===== src/rtl/mem_arb_pkg.sv =====
// Shared types and default widths for the LC-3 DRAM arbiter.
package mem_arb_pkg;

    localparam int ADDR_W_DEF = 12;
    localparam int DATA_W_DEF = 16;
    localparam int REQ_ADDR_W = 16;

    typedef enum logic {
        OWN_IF = 1'b0,
        OWN_D  = 1'b1
    } owner_e;

    typedef struct packed {
        logic   valid;
        owner_e owner;
    } rd_tag_t;

endpackage


===== src/rtl/mem_arb_if.sv =====
// Request/return bus between the fetch port, the data port, the arbiter and the DRAM macro.
interface mem_arb_if
    import mem_arb_pkg::*;
#(
    parameter int ADDR_W = ADDR_W_DEF,
    parameter int DATA_W = DATA_W_DEF
);

    logic                  IF_REQ;
    logic [REQ_ADDR_W-1:0] IF_ADDR;
    logic                  IF_GNT;
    logic                  IF_RVALID;
    logic [DATA_W-1:0]     IF_RDATA;

    logic                  D_REQ;
    logic                  D_WE;
    logic [REQ_ADDR_W-1:0] D_ADDR;
    logic [DATA_W-1:0]     D_WDATA;
    logic                  D_GNT;
    logic                  D_RVALID;
    logic [DATA_W-1:0]     D_RDATA;

    logic [ADDR_W-1:0]     MEM_ADDR;
    logic [DATA_W-1:0]     MEM_WDATA;
    logic                  MEM_WE;
    logic [DATA_W-1:0]     MEM_RDATA;

    // Arbiter view.
    modport slave (
        input  IF_REQ, IF_ADDR, D_REQ, D_WE, D_ADDR, D_WDATA, MEM_RDATA,
        output IF_GNT, IF_RVALID, IF_RDATA, D_GNT, D_RVALID, D_RDATA,
        output MEM_ADDR, MEM_WDATA, MEM_WE
    );

    // Requester and DRAM view.
    modport master (
        output IF_REQ, IF_ADDR, D_REQ, D_WE, D_ADDR, D_WDATA, MEM_RDATA,
        input  IF_GNT, IF_RVALID, IF_RDATA, D_GNT, D_RVALID, D_RDATA,
        input  MEM_ADDR, MEM_WDATA, MEM_WE
    );

endinterface


===== src/rtl/mem_arb_rdpipe.sv =====
// Read-return tracker: DEPTH-stage shift register of {valid, owner} tags matching the DRAM read latency.
module mem_arb_rdpipe
    import mem_arb_pkg::*;
#(
    parameter int DEPTH = 1
) (
    input  logic    CLK,
    input  logic    RST_N,
    input  rd_tag_t tag_in,
    output rd_tag_t tag_out
);

    rd_tag_t [DEPTH-1:0] stage;

    // NOTE: unlike a data RAM, every stage is reset: a stale valid bit would fire a bogus RVALID after reset.
    // State is updated with non-blocking assignments so each stage samples its predecessor's old value.
    always_ff @(posedge CLK or negedge RST_N) begin
        if (!RST_N) begin
            stage <= '0;
        end else begin
            stage[0] <= tag_in;
            for (int i = 1; i < DEPTH; i++) begin
                stage[i] <= stage[i-1];
            end
        end
    end

    assign tag_out = stage[DEPTH-1];

endmodule


===== src/rtl/mem_arbiter.sv =====
// Single-port LC-3 DRAM arbiter between instruction fetch and data load/store.
// Define MEM_ARB_RR_EN for round-robin; otherwise fixed D priority with an IF starvation guard.
module mem_arbiter
    import mem_arb_pkg::*;
#(
    parameter int ADDR_W     = ADDR_W_DEF,
    parameter int DATA_W     = DATA_W_DEF,
    parameter int RD_LAT     = 1,
    parameter int STARVE_LIM = 4
) (
    input logic      CLK,
    input logic      RST_N,
    mem_arb_if.slave bus
);

    owner_e            winner;
    logic              any_win;
    logic              if_gnt;
    logic              d_gnt;
    logic [ADDR_W-1:0] mem_addr;
    logic [ADDR_W-1:0] addr_q;
    rd_tag_t           tag_in;
    rd_tag_t           tag_head;
    logic              if_rvalid;
    logic              d_rvalid;
    logic [DATA_W-1:0] if_rdata_q;
    logic [DATA_W-1:0] d_rdata_q;
    logic              unused_addr_bits;

`ifdef MEM_ARB_RR_EN
    owner_e last_owner;
`else
    localparam int CNT_W = $clog2(STARVE_LIM + 1);
    logic [CNT_W-1:0] starve_cnt;
    logic             if_starved;

    assign if_starved = (starve_cnt == CNT_W'(STARVE_LIM));
`endif

    // NOTE: defaults come first so every path assigns every output and no latch is inferred.
    always_comb begin
        any_win = 1'b0;
        winner  = OWN_IF;
`ifdef MEM_ARB_RR_EN
        if (bus.IF_REQ && bus.D_REQ) begin
            any_win = 1'b1;
            winner  = (last_owner == OWN_IF) ? OWN_D : OWN_IF;
        end else if (bus.D_REQ) begin
            any_win = 1'b1;
            winner  = OWN_D;
        end else if (bus.IF_REQ) begin
            any_win = 1'b1;
            winner  = OWN_IF;
        end
`else
        if (bus.D_REQ && !(bus.IF_REQ && if_starved)) begin
            any_win = 1'b1;
            winner  = OWN_D;
        end else if (bus.IF_REQ) begin
            any_win = 1'b1;
            winner  = OWN_IF;
        end
`endif
        if (!RST_N) begin
            any_win = 1'b0;
        end
    end

    assign if_gnt = any_win && (winner == OWN_IF);
    assign d_gnt  = any_win && (winner == OWN_D);

    // With no winner the DRAM address is parked on the last one used.
    assign mem_addr = !any_win        ? addr_q :
                      (winner == OWN_D) ? bus.D_ADDR[ADDR_W-1:0] : bus.IF_ADDR[ADDR_W-1:0];

    assign unused_addr_bits = ^{bus.IF_ADDR[REQ_ADDR_W-1:ADDR_W], bus.D_ADDR[REQ_ADDR_W-1:ADDR_W]};

    always_ff @(posedge CLK or negedge RST_N) begin
        if (!RST_N) begin
            addr_q     <= '0;
            if_rdata_q <= '0;
            d_rdata_q  <= '0;
        end else begin
            addr_q <= mem_addr;
            if (if_rvalid) if_rdata_q <= bus.MEM_RDATA;
            if (d_rvalid)  d_rdata_q  <= bus.MEM_RDATA;
        end
    end

`ifdef MEM_ARB_RR_EN
    always_ff @(posedge CLK or negedge RST_N) begin
        if (!RST_N)       last_owner <= OWN_IF;
        else if (any_win) last_owner <= winner;
    end
`else
    // Counts consecutive cycles IF waited; saturates so IF keeps winning until served.
    always_ff @(posedge CLK or negedge RST_N) begin
        if (!RST_N) begin
            starve_cnt <= '0;
        end else if (bus.IF_REQ && !if_gnt) begin
            if (!if_starved) starve_cnt <= starve_cnt + 1'b1;
        end else begin
            starve_cnt <= '0;
        end
    end
`endif

    assign tag_in.valid = any_win && !(winner == OWN_D && bus.D_WE);
    assign tag_in.owner = winner;

    mem_arb_rdpipe #(
        .DEPTH (RD_LAT)
    ) u_rdpipe (
        .CLK     (CLK),
        .RST_N   (RST_N),
        .tag_in  (tag_in),
        .tag_out (tag_head)
    );

    assign if_rvalid = tag_head.valid && (tag_head.owner == OWN_IF);
    assign d_rvalid  = tag_head.valid && (tag_head.owner == OWN_D);

    assign bus.IF_GNT    = if_gnt;
    assign bus.D_GNT     = d_gnt;
    assign bus.MEM_ADDR  = mem_addr;
    assign bus.MEM_WDATA = bus.D_WDATA;
    assign bus.MEM_WE    = d_gnt && bus.D_WE;
    assign bus.IF_RVALID = if_rvalid;
    assign bus.D_RVALID  = d_rvalid;
    assign bus.IF_RDATA  = if_rvalid ? bus.MEM_RDATA : if_rdata_q;
    assign bus.D_RDATA   = d_rvalid  ? bus.MEM_RDATA : d_rdata_q;

endmodule

===== src/flat_wrapper.sv =====
// flat-port wrapper written by rule: the top's interface ports become plain ports
module mem_arbiter_flat import mem_arb_pkg::*;
#(
    parameter int ADDR_W     = ADDR_W_DEF,
    parameter int DATA_W     = DATA_W_DEF,
    parameter int RD_LAT     = 1,
    parameter int STARVE_LIM = 4
)
  (CLK, RST_N, bus_IF_REQ, bus_IF_ADDR, bus_D_REQ, bus_D_WE, bus_D_ADDR, bus_D_WDATA, bus_MEM_RDATA, bus_IF_GNT, bus_IF_RVALID, bus_IF_RDATA, bus_D_GNT, bus_D_RVALID, bus_D_RDATA, bus_MEM_ADDR, bus_MEM_WDATA, bus_MEM_WE);
  mem_arb_if #(.ADDR_W(ADDR_W), .DATA_W(DATA_W)) bus_i ();
  input logic CLK;
  input logic RST_N;
  input wire logic [$bits(bus_i.IF_REQ)-1:0] bus_IF_REQ;
  input wire logic [$bits(bus_i.IF_ADDR)-1:0] bus_IF_ADDR;
  input wire logic [$bits(bus_i.D_REQ)-1:0] bus_D_REQ;
  input wire logic [$bits(bus_i.D_WE)-1:0] bus_D_WE;
  input wire logic [$bits(bus_i.D_ADDR)-1:0] bus_D_ADDR;
  input wire logic [$bits(bus_i.D_WDATA)-1:0] bus_D_WDATA;
  input wire logic [$bits(bus_i.MEM_RDATA)-1:0] bus_MEM_RDATA;
  output wire logic [$bits(bus_i.IF_GNT)-1:0] bus_IF_GNT;
  output wire logic [$bits(bus_i.IF_RVALID)-1:0] bus_IF_RVALID;
  output wire logic [$bits(bus_i.IF_RDATA)-1:0] bus_IF_RDATA;
  output wire logic [$bits(bus_i.D_GNT)-1:0] bus_D_GNT;
  output wire logic [$bits(bus_i.D_RVALID)-1:0] bus_D_RVALID;
  output wire logic [$bits(bus_i.D_RDATA)-1:0] bus_D_RDATA;
  output wire logic [$bits(bus_i.MEM_ADDR)-1:0] bus_MEM_ADDR;
  output wire logic [$bits(bus_i.MEM_WDATA)-1:0] bus_MEM_WDATA;
  output wire logic [$bits(bus_i.MEM_WE)-1:0] bus_MEM_WE;
  assign bus_i.IF_REQ = bus_IF_REQ;
  assign bus_i.IF_ADDR = bus_IF_ADDR;
  assign bus_i.D_REQ = bus_D_REQ;
  assign bus_i.D_WE = bus_D_WE;
  assign bus_i.D_ADDR = bus_D_ADDR;
  assign bus_i.D_WDATA = bus_D_WDATA;
  assign bus_i.MEM_RDATA = bus_MEM_RDATA;
  assign bus_IF_GNT = bus_i.IF_GNT;
  assign bus_IF_RVALID = bus_i.IF_RVALID;
  assign bus_IF_RDATA = bus_i.IF_RDATA;
  assign bus_D_GNT = bus_i.D_GNT;
  assign bus_D_RVALID = bus_i.D_RVALID;
  assign bus_D_RDATA = bus_i.D_RDATA;
  assign bus_MEM_ADDR = bus_i.MEM_ADDR;
  assign bus_MEM_WDATA = bus_i.MEM_WDATA;
  assign bus_MEM_WE = bus_i.MEM_WE;
  mem_arbiter #(.ADDR_W(ADDR_W), .DATA_W(DATA_W), .RD_LAT(RD_LAT), .STARVE_LIM(STARVE_LIM)) u_core (.CLK(CLK), .RST_N(RST_N), .bus(bus_i));
endmodule

===== config.mk =====
export PLATFORM = ihp-sg13g2
export DESIGN_NAME = mem_arbiter_flat
export DESIGN_NICKNAME = d
export VERILOG_FILES = /design/src/rtl/mem_arb_pkg.sv /design/src/rtl/mem_arb_if.sv /design/src/rtl/mem_arb_rdpipe.sv /design/src/rtl/mem_arbiter.sv /design/src/flat_wrapper.sv
export SDC_FILE = /design/constraint.sdc
export NUM_CORES = 1
export LEC_CHECK = 0
export BUFFER_PORTS_ARGS = -buffer_cell sg13g2_buf_4
export CORE_ASPECT_RATIO = 0.6
export CORE_UTILIZATION = 46
export CTS_BUF_LIST = sg13g2_buf_8
export DETAILED_ROUTE_END_ITERATION = 8
export GPL_ROUTABILITY_DRIVEN = 0
export PLACE_DENSITY = 0.9
export SLEW_MARGIN = 0
export SYNTH_ARGS = -nofsm -noshare
export SYNTH_HDL_FRONTEND = slang
export SYNTH_HIERARCHICAL = 1
export SYNTH_SLANG_ARGS = --single-unit
export TNS_END_PERCENT = 100

===== constraint.sdc =====
create_clock -name CLK -period 1.3 [get_ports CLK]
set_clock_uncertainty 0.2 [all_clocks]
set_input_delay 0.195 -clock CLK [delete_from_list [all_inputs] [get_ports CLK]]
set_output_delay 0.195 -clock CLK [all_outputs]
set_load 0.05 [all_outputs]

===== ihp-sg13g2_excerpts/config.mk =====
# Some lines of ihp-sg13g2/config.mk
# The design's config.mk overrides what is set with ?=.
export DONT_USE_CELLS += \
sg13g2_lgcp_1 \
sg13g2_sighold \
sg13g2_slgcp_1 \
sg13g2_dfrbp_2
export IO_PLACER_V ?= Metal2
export IO_PLACER_H ?= Metal3
export CORE_MARGIN ?= 17.5
export PLACE_DENSITY ?= 0.65
export MIN_ROUTING_LAYER    ?= Metal2
export MAX_ROUTING_LAYER    ?= Metal5

===== ihp-sg13g2_excerpts/tech.lef =====
# Some lines of ihp-sg13g2/lef/sg13g2_tech.lef
LAYER Metal2
  TYPE ROUTING ;
  DIRECTION VERTICAL ;
  PITCH 0.48 ;
  WIDTH 0.20 ;
END Metal2
LAYER Metal3
  TYPE ROUTING ;
  DIRECTION HORIZONTAL ;
  PITCH 0.42 ;
  WIDTH 0.20 ;
END Metal3
LAYER Metal4
  TYPE ROUTING ;
  DIRECTION VERTICAL ;
  PITCH 0.48 ;
  WIDTH 0.20 ;
END Metal4
LAYER Metal5
  TYPE ROUTING ;
  DIRECTION HORIZONTAL ;
  PITCH 0.42 ;
  WIDTH 0.20 ;
END Metal5
# Some lines of ihp-sg13g2/lef/sg13g2_stdcell.lef
SITE CoreSite
  CLASS CORE ;
  SIZE 0.48 BY 3.78 ;
END CoreSite

===== ihp-sg13g2_excerpts/setRC.tcl =====
# Some lines of ihp-sg13g2/setRC.tcl
# Resistance in kohm and capacitance in pF, per um of wire. Final timing uses extracted values instead.
set_layer_rc -layer Metal2 -resistance 2.53519E-03 -capacitance 1.69121E-04
set_layer_rc -layer Metal3 -resistance 1.54329E-03 -capacitance 1.82832E-04
set_layer_rc -layer Metal4 -resistance 6.31424E-04 -capacitance 1.66454E-04
set_layer_rc -layer Metal5 -resistance 6.84051E-04 -capacitance 8.57431E-05
set_wire_rc -signal -resistance 2.07259E-03 -capacitance 1.73072E-04
set_wire_rc -clock -resistance 2.48603E-03 -capacitance 1.44812E-04

===== ihp-sg13g2_excerpts/cells.lib =====
/* Excerpt of the cell library that the flow read, with its values unchanged. Cells: for some kinds
   of gate, the type with the most instances after synthesis of run 1. It also covers part of the
   worst setup path after layout of run 1. Delay tables are given for some arcs of that path. The
   other tables are samples, cut to their first index points. Other cells, attributes and tables are
   omitted. */
/* ihp-sg13g2/lib/sg13g2_stdcell_typ_1p20V_25C.lib */
library (sg13g2_stdcell_typ_1p20V_25C) {
  delay_model : table_lookup;
  capacitive_load_unit (1,pf);
  leakage_power_unit : "1pW";
  time_unit : "1ns";
  voltage_unit : "1V";
  nom_temperature : 25;
  nom_voltage : 1.2;
  operating_conditions (sg13g2_stdcell_typ_1p20V_25C) {
    process : 1;
    temperature : 25;
    voltage : 1.2;
  }
  power_lut_template (POWER_7x7ds1) {
    variable_1 : input_transition_time;
    variable_2 : total_output_net_capacitance;
  }
  lu_table_template (TIMING_DELAY_7x7ds1) {
    variable_1 : input_net_transition;
    variable_2 : total_output_net_capacitance;
  }
  power_lut_template (passive_POWER_7x1ds1) {
    variable_1 : input_transition_time;
  }
  cell (sg13g2_buf_1) {
    area : 7.2576;
    cell_leakage_power : 110.317;
    pin (X) {
      direction : "output";
      function : "A";
      timing () {
        related_pin : "A";
        timing_sense : positive_unate;
        timing_type : combinational;
        cell_fall (TIMING_DELAY_7x7ds1) {
          index_1 ("0.0186, 0.0966, 0.174, 0.3294, 0.6408, 1.263, 2.5074");
          index_2 ("0.001, 0.0234, 0.039, 0.0648, 0.108, 0.18, 0.3");
          values ( \
            "0.0526983, 0.107891, 0.142774, 0.200168, 0.296146, 0.455843, 0.722237", \
            "0.0854813, 0.142136, 0.177085, 0.234525, 0.330515, 0.491617, 0.756459", \
            "0.105421, 0.163464, 0.198522, 0.256115, 0.352066, 0.511884, 0.778005", \
            "0.132725, 0.194589, 0.229552, 0.287209, 0.383192, 0.54323, 0.809102", \
            "0.16867, 0.237272, 0.27227, 0.32979, 0.425438, 0.585066, 0.851331", \
            "0.212305, 0.292907, 0.329177, 0.387075, 0.482603, 0.641712, 0.908017", \
            "0.262584, 0.362418, 0.402889, 0.463657, 0.559591, 0.719389, 0.985341" \
          );
        }
      }
    }
    pin (A) {
      direction : "input";
      capacitance : 0.00226339;
    }
  }
  cell (sg13g2_dfrbpq_1) {
    area : 48.9888;
    cell_leakage_power : 510.516;
    pin (Q) {
      direction : "output";
      function : "IQ";
    }
    pin (CLK) {
      direction : "input";
      capacitance : 0.00276968;
      internal_power () {
        rise_power (passive_POWER_7x1ds1) {
          index_1 ("0.0186, 0.0966");
          values ( \
            "0.0110468, 0.0106605" \
          );
        }
      }
    }
    pin (D) {
      direction : "input";
      capacitance : 0.00141962;
    }
    pin (RESET_B) {
      direction : "input";
      capacitance : 0.00508666;
    }
    ff (IQ,IQN) {
      clear : "RESET_B'";
      clocked_on : "CLK";
      next_state : "D";
    }
  }
  cell (sg13g2_inv_1) {
    area : 5.4432;
    cell_leakage_power : 63.0032;
    pin (Y) {
      direction : "output";
      function : "!(A)";
    }
    pin (A) {
      direction : "input";
      capacitance : 0.00286745;
    }
  }
  cell (sg13g2_mux2_1) {
    area : 18.144;
    cell_leakage_power : 246.339;
    pin (X) {
      direction : "output";
      function : "(!S*A0)+(S*A1)";
      internal_power () {
        related_pin : "S";
        rise_power (POWER_7x7ds1) {
          index_1 ("0.0186, 0.0966");
          index_2 ("0.001, 0.0234, 0.039");
          values ( \
            "0.00907677, 0.00945737, 0.00948487", \
            "0.00898543, 0.00934673, 0.00940513" \
          );
        }
      }
    }
    pin (A0) {
      direction : "input";
      capacitance : 0.00278055;
    }
    pin (A1) {
      direction : "input";
      capacitance : 0.00288461;
    }
    pin (S) {
      direction : "input";
      capacitance : 0.00505031;
    }
  }
  cell (sg13g2_nand3_1) {
    area : 9.072;
    pin (Y) {
      direction : "output";
      function : "!(A*B*C)";
      timing () {
        related_pin : "A";
        timing_sense : negative_unate;
        timing_type : combinational;
        cell_fall (TIMING_DELAY_7x7ds1) {
          index_1 ("0.0186, 0.0966, 0.174, 0.3294, 0.6408, 1.263, 2.5074");
          index_2 ("0.001, 0.0234, 0.039, 0.0648, 0.108, 0.18, 0.3");
          values ( \
            "0.0439296, 0.180243, 0.273306, 0.426913, 0.684112, 1.11264, 1.82685", \
            "0.0694206, 0.217081, 0.310674, 0.464647, 0.722055, 1.15111, 1.86538", \
            "0.0856332, 0.252329, 0.347774, 0.502035, 0.759518, 1.18809, 1.90242", \
            "0.108146, 0.311207, 0.416124, 0.575859, 0.834069, 1.2623, 1.97746", \
            "0.140848, 0.401689, 0.527262, 0.708536, 0.98259, 1.41476, 2.12781", \
            "0.187646, 0.531913, 0.692326, 0.915855, 1.23504, 1.70455, 2.43509", \
            "0.254861, 0.712685, 0.926169, 1.21319, 1.61689, 2.17871, 2.99382" \
          );
        }
      }
    }
    pin (A) {
      direction : "input";
      capacitance : 0.00287977;
    }
    pin (B) {
      direction : "input";
      capacitance : 0.00300949;
    }
    pin (C) {
      direction : "input";
      capacitance : 0.00297917;
    }
  }
}

=== The excerpt's cells in the synthesized netlist of run 1 ===
{| class="wikitable"
|+ Cells by type
! cell !! count !! total area (um^2)
|-
| dfrbpq_1 || 49 || 2,400.5
|-
| mux2_1 || 32 || 580.6
|-
| buf_1 || 17 || 123.4
|-
| inv_1 || 16 || 87.1
|-
| nand3_1 || 1 || 9.1
|-
| other types (14) || 51 || 552.9
|-
| all cells || 166 || 3,753.5
|}

=== Cell delays on the worst setup path of the routed design of run 1 ===
Loads are pin plus wire capacitance. Wire resistance can move a delay away from a plain table lookup.

* Kind: register -> output
* Clock arrival at the launching flip-flop: 0.1717 ns

{| class="wikitable"
|+ Arcs
! cell !! arc !! edges !! input wire delay (ns) !! input slew (ns) !! output load (pF) !! arc delay (ns) !! arrival at the output (ns)
|-
| dfrbpq_2 || CLK->Q || rise->fall || 0.0000 || 0.0297 || 0.0056 || 0.1784 || 0.3501
|-
| nand2b_1 || A_N->Y || fall->fall || 0.0000 || 0.0234 || 0.0099 || 0.1026 || 0.4527
|-
| buf_1 || A->X || fall->fall || 0.0001 || 0.0703 || 0.0058 || 0.0865 || 0.5393
|-
| o21ai_1 || A1->Y || fall->rise || 0.0001 || 0.0289 || 0.0077 || 0.1179 || 0.6572
|-
| nand3_1 || A->Y || rise->fall || 0.0001 || 0.1114 || 0.0111 || 0.1404 || 0.7977
|-
| buf_2 || A->X || fall->fall || 0.0001 || 0.1216 || 0.0269 || 0.1407 || 0.9385
|-
| o21ai_1 || A1->Y || fall->rise || 0.0001 || 0.0551 || 0.0098 || 0.1426 || 1.0812
|-
| buf_4 || A->X || rise->rise || 0.0001 || 0.1290 || 0.0599 || 0.1735 || 1.2549
|}

* Data arrival time: 1.2564 ns
* Data required time: 0.9050 ns
* Setup slack: -0.3514 ns

==> impl_metrics.yaml, run 1 <==
synthesis:
  yosysWarnings: 5
  synth_seq_area_share_pct: 63.95
  netlist_instances: 166
  ys_types: 19
  synthMuxAreaShare_pct: 15.47
  synth_comb_area_leader: "multiplexers"
  ys_ff_latch: 49
  synth_fp_nets: 235
  syn_avg_cell_area_um2: 22.61
  synth_xor_area_share_pct: 0.7734
  synth-compound-area-share_pct: 7.769
  synth_area_um2: 3754
  yosys.area_share.simple_pct: 3.480
power:
  power.switching_w: 0.001205
  p_seq_share_pct: 50.1
  p_clk_share_pct: 18.7
  share_comb_of_total_power_pct: 31.2
  powerDensity_nw_per_um2: 786.6
  ir_worst_vdd_mv: 11.68
  power.internal_w: 0.003633
  leakagePower_nw: 182.8
  swShare_pct: 24.90
sta:
  rsz0062_at_grt: "true"
  layout_setup_ws_ns: -0.3514
  slew_headroom_pct: 91.22
  slew_violations: 0
  setup_violations: 33
  hold_viol: 0
  drv_fanout: 0
  fmax_mhz: 605.6
  tightest_slew_ns: 0.2201
  fin_crit_sh_pct: 127.0
  post-route-min-period_ns: 1.651
  worst_hold_slack_ns: 0.01917
global_routing:
  grt_pass1_wl_um: 13460
  overflow: 0
  antenna_found_initial: 0
  grt_max_degree: 9
  grt_pass1_vias: 1884
  grtUsageTotal_pct: 7.806
finish:
  area_growth_pct: 63.85
  final_cell_mix: "64 x buf_4, 50 x buf_8, 47 x dfrbpq_1"
  diodes: 0
  final_area_um2: 6151
  multiInputGateArea_um2: 1056
  drive_above_1_share_pct: 43.44
  final_common_cell: "buf_4"
  fillers: 296
  post-route-util_pct: 77.82
  regArea_um2: 2404
  final_nets: 384
setup_path:
  cpLargestDelayFamily: "buffers and inverters"
  critical_path.most_common_cell: "o21ai_1"
  cp.depth: 7
  critPathBufInv: 3
  cp-end-kind: "output port"
  cp_slowest_cell: "dfrbpq_2"
  cp_cell_sequence: "nand2b_1 -> buf_1 -> o21ai_1 -> nand3_1 -> buf_2 -> o21ai_1 -> buf_4"
  r2r_cells: 15
  crit_fanout: 5
  required_ns: 0.90
  critPathKind: "reg2out"
  cpPeakStageDelay_ns: 0.18
  crit_arrival_ns: 1.26
  start_kind: "flop"
floorplanning:
  fp.dieH_um: 105.0
  core_area_um2: 7904
  die_w_um: 151.6
  num_io_pins: 134
  initial_core_util_pct: 47.50
  die-area_um2: 15920
  num_tap_cells: 0
  row_count: 18
clock_network:
  cts_buffer_depth: 2
  clock-sinks: 49
  cts_tree: "done"
  root_buffer: "buf_8"
  h-tree-depth: 3
  cts_made_buffers: 9
  path_clk_slew_ns: 0.03
  clk_latency_ns: 0.17
drt:
  drt_pass1_iterations: 4
  drtIter0Drc: 46
  wl_per_cell_um: 28.67
  routed_wl_um: 9174
  viasPerCell: 5.416
  drc: 0
  antenna_left: 0
  vias: 1733
placement:
  io_buffers: 93
  placed_area_um2: 5104
  post-place-ws_ns: -0.06036
  dpl.hpwl_um: 6821
hold_path:
  hp-class: "in2reg"
  hold_depth: 3
status:
  violations: "setup timing"
  status: "complete, but fails checks"
run:
  cap_viol_max_count: 0
## flip-flops by register name, indices dropped and copies added, names as in the netlist
signal                   cells
u_core/starve_cnt            3
u_core/if_rdata_q           16
u_core/addr_q               12
u_core/d_rdata_q            16
u_core/u_rdpipe/tag_out      2
## worst paths after layout
path / startpoint / end / slack (ns)
min in group asynchronous: RST_N / u_core/starve_cnt[2] / 0.03
max in group asynchronous: RST_N / u_core/d_rdata_q[5] / 0.15
min: bus_IF_ADDR[11] / u_core/addr_q[11] / 0.02
max: u_core/starve_cnt[1] / bus_MEM_ADDR[10] / -0.35
max reg2reg: u_core/starve_cnt[1] / u_core/starve_cnt[0] / -0.26
min reg2reg: u_core/if_rdata_q[2] / u_core/if_rdata_q[2] / 0.12
## power by group through the flow
| stage | Combinational (W) | Sequential [W] | Clock, W |
|---|---|---|---|
| after global placement | 0.00118 | 0.00243 | 0 |
| after global routing | 0.00158 | 0.00244 | 0.000976 |
| after CTS | 0.00130 | 0.00242 | 0.000916 |
| after detailed placement | 0.00120 | 0.00244 | 0 |
| final | 0.00151 | 0.00243 | 0.000906 |
| after floorplan | 0.000750 | 0.00243 | 0 |
## metrics by stage
step	total power [W]	setup TNS, ns	cells
after floorplan	0.003176	-4.383	166
after global placement	0.003611	-0.1668	263
after detailed placement	0.003636	-0.4944	263
after CTS	0.004639	-3.955	307
after global routing	0.004994	-7.651	320
final	0.004838	-5.161	320
## Yosys cell counts
| cell | instances | area share [%] |
|---|---|---|
| xnor2_1 | 1 | 0.39 |
| dfrbpq_1 | 49 | 64 |
| and3_1 | 3 | 1.0 |
| xor2_1 | 1 | 0.39 |
| nand3_1 | 1 | 0.24 |
| a21oi_2 | 1 | 0.39 |
| and2_1 | 1 | 0.24 |
| nand2_1 | 4 | 0.77 |
| buf_2 | 4 | 0.97 |
| mux2_1 | 32 | 15 |
| nor2b_1 | 4 | 0.97 |
| nand2b_1 | 1 | 0.24 |
| inv_1 | 16 | 2.3 |
| buf_4 | 2 | 0.77 |
| buf_1 | 17 | 3.3 |
| buf_16 | 1 | 1.2 |
| o21ai_1 | 14 | 3.4 |
| a21oi_1 | 1 | 0.24 |
| a22oi_1 | 13 | 3.8 |
## layout make-up
| class | count | share of cell area (%) |
|---|---|---|
| flip-flops and latches | 49 | 39.09 |
| repair buffers | 162 | 38.17 |
| multi-input cells | 77 | 17.17 |
| clock buffers | 9 | 3.451 |
| inverters | 16 | 1.504 |
| clock inverters | 7 | 0.6195 |
## what timing repair did
action / 4_1_cts / 5_1_grt
gates resized for setup: 26 / 43
endpoints found under the setup margin: 45 / 49
pin swaps: 1 / 2
hold endpoints to repair: 3 / 0
hold buffers: 2 / 0
setup buffers: 26 / 16
## routing by layer
| layer | global-route usage, % | wire length, um | vias to the layer above |
|---|---|---|---|
| Metal1 | - | - | 893 |
| Metal2 | 16.75 | 4366 | 812 |
| Metal3 | 14.52 | 4710 | 26 |
| Metal4 | 0.2405 | 89 | 2 |
| Metal5 | 0 | 9 | - |
## tightest hold or removal path: cells and delay by family
| family | cells | cell delay [ns] |
|---|---|---|
| AO/OA/AOI/OAI | 1 | 0.07 |
| buffers and inverters | 2 | 0.09 |
## cells by family after synthesis
logic type | Yosys count
XOR/XNOR | 2
multiplexers | 32
AND/OR/NAND/NOR | 14
flip-flops | 49
AO/OA/AOI/OAI | 29
buffers and inverters | 40
Note: power is estimated with default switching activity, not from simulation.
==> run 2: changes to the inputs <==
Settings changed: CORE_UTILIZATION 46 to 40, PLACE_DENSITY 0.9 to 0.81.
==> run 2 against run 1 <==
Against the previous run: the run still ends with setup timing unresolved; total power up 0.20%; worst hold slack got worse by 0.0023 ns; sequential share of layout area down 0.16 points; sequential cell count unchanged; clock-buffer cell count unchanged; critical endpoint is now bus_MEM_ADDR[7]; final cell count is 1.6% higher; utilization shrank 8.9 points.
==> impl_metrics.yaml, run 2 (synthesis gave the netlist of run 1 again) <==
setup_path:
  cp_cell_sequence: "nand2b_1 -> o21ai_1 -> nand3_1 -> buf_4 -> buf_8 -> o21ai_1 -> buf_4"
  required_ns: 0.90
  start_kind: "flop"
  cp-end-kind: "output port"
  r2r_cells: 9
  critPathKind: "reg2out"
  cpPeakStageDelay_ns: 0.18
  cpLargestDelayFamily: "buffers and inverters"
  cp_slowest_cell: "dfrbpq_2"
  crit_arrival_ns: 1.15
  crit_fanout: 7
  critPathBufInv: 3
  cp.depth: 7
run:
  cap_viol_max_count: 0
global_routing:
  grtUsageTotal_pct: 6.723
  antenna_found_initial: 0
  grt_pass1_wl_um: 12820
  grt_pass1_vias: 1794
  grt_max_degree: 9
  overflow: 0
clock_network:
  path_clk_slew_ns: 0.03
  h-tree-depth: 3
  clk_latency_ns: 0.17
  root_buffer: "buf_8"
  cts_made_buffers: 9
  clock-sinks: 49
  cts_buffer_depth: 2
  cts_tree: "done"
power:
  power_w: 0.004848
  swShare_pct: 24.77
  power.switching_w: 0.001201
  share_comb_of_total_power_pct: 31.4
  p_clk_share_pct: 18.6
  leakagePower_nw: 243.5
  ir_worst_vdd_mv: 19.50
  power.internal_w: 0.003647
  p_seq_share_pct: 50.0
  powerDensity_nw_per_um2: 784.9
finish:
  stdcell_count: 325
  post-route-util_pct: 68.91
  drive_above_1_share_pct: 41.54
  final_cell_mix: "64 x buf_4, 53 x buf_1, 50 x buf_8"
  fillers: 401
  area_growth_pct: 64.52
  reg_top3: "u_core/d_rdata_q x16, u_core/if_rdata_q x16, u_core/addr_q x12"
  final_nets: 389
  final_common_cell: "buf_4"
  diodes: 0
floorplanning:
  num_tap_cells: 0
  core_area_um2: 8963
  num_io_pins: 134
  fp.dieH_um: 110.0
  initial_core_util_pct: 41.88
  die_w_um: 160.1
  row_count: 19
  die-area_um2: 17610
sta:
  layout_setup_ws_ns: -0.2450
  tightest_slew_ns: 0.2208
  rsz0062_at_grt: "true"
  setup_violations: 42
  fin_crit_sh_pct: 118.8
  drv_fanout: 0
  fmax_mhz: 647.2
  tns_ns: -3.957
  slew_violations: 0
  slew_headroom_pct: 91.19
  hold_viol: 0
  post-route-min-period_ns: 1.545
drt:
  wl_per_cell_um: 27.39
  viasPerCell: 5.080
  antenna_left: 0
  routed_wl_um: 8902
  drtIter0Drc: 77
  vias: 1651
  drt_pass1_iterations: 4
  drc: 0
placement:
  io_buffers: 93
  dp_cells: 268
  dpl.hpwl_um: 6818
  post-place-ws_ns: -0.06400
status:
  status: "complete, but fails checks"
  violations: "setup timing"
hold_path:
  hp-class: "in2reg"
  hold_depth: 3
## run 2: cell count changes in the layout (fill, tap and decap cells not counted), sizes merged
| cell | before | now |
|---|---|---|
| buf | 169 | 174 |
## run 2: what timing repair did
item                                    4_1_cts  5_1_grt
hold buffers                                  2        0
setup buffers                                17       26
pin swaps                                     5        2
endpoints found under the setup margin       46       47
hold endpoints to repair                      3        0
gates resized for setup                      32       40
## run 2: power groups by stage
| stage | combinational, W | sequential [W] | clock (W) |
|---|---|---|---|
| floorplan | 0.000750 | 0.00243 | 0 |
| global placement | 0.00119 | 0.00243 | 0 |
| detailed placement | 0.00119 | 0.00244 | 0 |
| CTS | 0.00131 | 0.00242 | 0.000920 |
| global route | 0.00160 | 0.00244 | 0.000975 |
| finish | 0.00152 | 0.00243 | 0.000901 |
## run 2: cell type report
type / count / area, um^2 / share of cell area, %
sequential: 49 / 2404 / 38.92
clock buffer: 9 / 212.3 / 3.437
multi-input combinational: 77 / 1056 / 17.10
timing repair buffer: 167 / 2377 / 38.48
clock inverter: 7 / 38.10 / 0.6169
inverter: 16 / 88.91 / 1.439
## run 2: worst paths after layout
kind | slack [ns] | to | startpoint
max in group asynchronous | 0.22 | u_core/if_rdata_q[13] | RST_N
setup reg to reg | -0.05 | u_core/if_rdata_q[3] | u_core/u_rdpipe/tag_out[1]
hold reg to reg | 0.13 | u_core/if_rdata_q[1] | u_core/if_rdata_q[1]
min in group asynchronous | 0.13 | u_core/u_rdpipe/tag_out[0] | RST_N
hold / removal | 0.02 | u_core/addr_q[1] | bus_IF_ADDR[1]
setup / recovery | -0.25 | bus_MEM_ADDR[7] | u_core/starve_cnt[1]
## run 2: per-layer routing
| layer | wire length, um | GRT usage (%) | up-vias | part of all wire, % |
|---|---|---|---|---|
| Metal5 | 28 | 0 | - | 0.31 |
| Metal4 | 17 | 0 | 2 | 0.19 |
| Metal3 | 4607 | 13.02 | 7 | 52 |
| Metal2 | 4249 | 13.90 | 736 | 48 |
| Metal1 | - | - | 906 | - |
## run 2: through the flow
stage          hold slack, ns  instance area (um^2)
2_1_floorplan         0.08496                  3763
3_3_place_gp           0.1146                  5157
3_5_place_dp           0.1150                  5157
4_1_cts              0.005737                  5748
5_1_grt               0.01195                  6176
6_report              0.01692                  6176
## run 2: worst reg2reg max path, delay by kind of cell (launching register included)
| kind | cells | stage delay [ns] |
|---|---|---|
| DFF | 1 | 0.19 |
| buffers and inverters | 7 | 0.51 |
| and+or+nand+nor | 1 | 0.14 |
| muxes | 1 | 0.18 |
==> run 3: changes to the inputs <==
Settings changed: ABC_AREA from default to 1, PLACE_DENSITY 0.81 to 0.8.
==> run 3 against run 2 <==
Against the previous run: the flow still finishes with violations (setup timing); critical path type unchanged; highest routed layer is now Metal4; non-clock buffer count increased by 29; sequential share of layout area decreased by 4.8 points; largest power group unchanged; maximum frequency increased by 8.3%; cell area increased by 14%; largest cell class is now non-clock buffers.
==> impl_metrics.yaml, run 3 <==
drt:
  antenna_left: 0
  route.metal3.wl_um: 4503
  routed_wl_um: 11060
  drt_pass1_iterations: 4
  route.metal4.wl_um: 391
  drc: 0
  wl_per_cell_um: 26.52
  viasPerCell: 5.470
  drtIter0Drc: 177
  wl_metal2_um: 6163
  vias: 2281
global_routing:
  grt_pass1_wl_um: 16610
  antenna_found_initial: 0
  grt_max_degree: 9
  grt_pass1_vias: 2435
  grtUsageTotal_pct: 8.225
  overflow: 0
clock_network:
  h-tree-depth: 3
  root_buffer: "buf_8"
  clock-sinks: 49
  cts_tree: "done"
  clk_latency_ns: 0.17
  path_clk_slew_ns: 0.03
  cts_made_buffers: 9
  cts_buffer_depth: 2
sta:
  hold_viol: 0
  layout_setup_ws_ns: -0.1263
  setup_violations: 46
  drv_fanout: 0
  fin_crit_sh_pct: 109.7
  worst_hold_slack_ns: 0.01719
  tightest_slew_ns: 0.2544
  slew_violations: 0
  slew_headroom_pct: 89.86
  fmax_mhz: 701.1
  rsz0062_at_grt: "true"
  post-route-min-period_ns: 1.426
synthesis:
  synth_common_cells: "49 x dfrbpq_1, 32 x nand2_1, 24 x nand3_1, 21 x inv_1, 21 x nor2_1"
  synth_area_um2: 3926
  ys_types: 18
  yosysTopAreaCell: "dfrbpq_1"
  yosysWarnings: 5
  synth_top_area_share_pct: 61.14
  post-synth-top-count-cell: "dfrbpq_1"
  netlist_instances: 234
  synth_area_leaders: "dfrbpq_1 61%, nand2_1 5.9%, nand3_1 5.5%, a21oi_1 3.9%, nor2_1 3.9%"
  synth_fp_nets: 303
  synth_seq_area_share_pct: 61.14
  syn_avg_cell_area_um2: 16.78
  synth-main-ff-cell: "dfrbpq_1"
  ys_ff_latch: 49
finish:
  final_nets: 481
  drive_above_1_share_pct: 45.56
  diodes: 0
  area_growth_pct: 80.08
  reg_top3: "u_core/d_rdata_q x16, u_core/if_rdata_q x16, u_core/addr_q x12"
  fillers: 350
  final_common_cell: "buf_1"
  regArea_um2: 2410
  post-route-util_pct: 77.40
  multiInputGateArea_um2: 1319
  final_cell_mix: "69 x buf_1, 68 x buf_4, 49 x buf_8"
floorplanning:
  initial_core_util_pct: 42.98
  num_tap_cells: 0
  row_count: 19
  fp.dieH_um: 111.7
  num_io_pins: 134
  die_w_um: 162.9
  core_area_um2: 9136
  die-area_um2: 18200
setup_path:
  crit_path_start: "u_core/starve_cnt[2]"
  critPathKind: "reg2out"
  crit_arrival_ns: 1.03
  r2r_start: "u_core/starve_cnt[2]"
  start_kind: "flop"
  reg2reg_slack_ns: -0.10
  reg2reg_to: "u_core/addr_q[5]"
  crit_fanout: 8
  required_ns: 0.90
  r2r_cells: 13
  cp-end-kind: "output port"
run:
  cap_viol_max_count: 0
power:
  share_comb_of_total_power_pct: 31.3
  leakagePower_nw: 216.5
  p_clk_share_pct: 18.8
  p_seq_share_pct: 49.9
  powerDensity_nw_per_um2: 676.0
  power.switching_w: 0.001242
  ir_worst_vdd_mv: 10.11
  power.internal_w: 0.003538
  swShare_pct: 25.98
status:
  status: "complete, but fails checks"
  violations: "setup timing"
hold_path:
  hp-class: "in2async"
placement:
  io_buffers: 93
  dpl.hpwl_um: 7335
-- run 3: cell count changes after synthesis, sizes merged, moves of 2 or more --
cell | before | now
mux2 | 32 | 0
nand2 | 4 | 36
nand3 | 1 | 24
nor2 | 0 | 23
a21oi | 2 | 17
a22oi | 13 | 0
nand4 | 0 | 12
inv | 16 | 23
buf | 24 | 29
and3 | 3 | 0
o21ai | 14 | 16
-- run 3: power by group through the flow --
stage                     Sequential [W]  Clock [W]  Combinational (W)
final                            0.00239   0.000900            0.00149
after detailed placement         0.00238          0            0.00112
after global routing             0.00240   0.000976            0.00158
after global placement           0.00237          0            0.00110
after floorplan                  0.00237          0           0.000675
after CTS                        0.00238   0.000922            0.00142
-- run 3: how the worst max path moves through the flow --
stage	end	slack, ns	depth (start not counted)
2_1_floorplan	u_core/addr_q[10]	-0.04	7
3_3_place_gp	bus_MEM_ADDR[8]	0.03	7
3_5_place_dp	bus_MEM_ADDR[8]	-0.01	7
4_1_cts	bus_MEM_ADDR[5]	-0.11	7
5_1_grt	bus_MEM_ADDR[3]	-0.19	8
6_report	bus_MEM_ADDR[5]	-0.13	9
-- run 3: cell families (layout without fill, tap and decap cells) --
group	after synthesis	in the layout	synth area share, %
and+or+nand+nor	99	99	21.26
buffers and inverters	52	235	9.612
DFF	49	49	61.14
AOI/OAI and AO/OA	33	33	7.625
xor gates and xnor gates	1	1	0.3697
-- run 3: routing by layer --
metal,up-vias,part of all wire (%),track usage [%]
Metal1,1146,-,-
Metal2,1060,56,21.64
Metal3,75,41,12.37
Metal4,0,3.5,0
Metal5,-,0,0
-- run 3: area by class of cell --
cell class / count / area share, %
Multi-Input combinational cell: 133 / 18.66
Sequential cell: 49 / 34.08
Timing Repair Buffer: 196 / 41.65
Clock buffer: 9 / 3.002
Inverter: 23 / 2.079
Clock inverter: 7 / 0.5389
-- run 3: what timing repair did --
action / CTS / global route
endpoints found under the hold margin: 4 / 0
setup buffers: 57 / 22
hold buffers: 2 / 0
pin swaps: 17 / 16
resized for setup: 91 / 22
setup endpoints to repair: 46 / 56
-- run 3: critical path, cell delays in order (launching register included) --
cell      delay (ns)
dfrbpq_2        0.19
nand2_2         0.05
inv_2           0.03
nand2_2         0.08
buf_8           0.10
buf_16          0.07
nand4_1         0.04
nand3_1         0.11
buf_2           0.11
buf_8           0.09
-- run 3: through the flow --
step           worst slack (ns)  std cells  TNS [ns]  total power [W]  cell area, um^2
6_report                -0.1263        417    -1.947         0.004780             7071
5_1_grt                 -0.1857        417    -5.337         0.004953             7071
4_1_cts                 -0.1111        408    -1.676         0.004718             6866
3_5_place_dp           -0.01474        335  -0.03644         0.003493             5479
3_3_place_gp            0.03222        335         0         0.003468             5479
2_1_floorplan          -0.03825        234   -0.7009         0.003045             3950
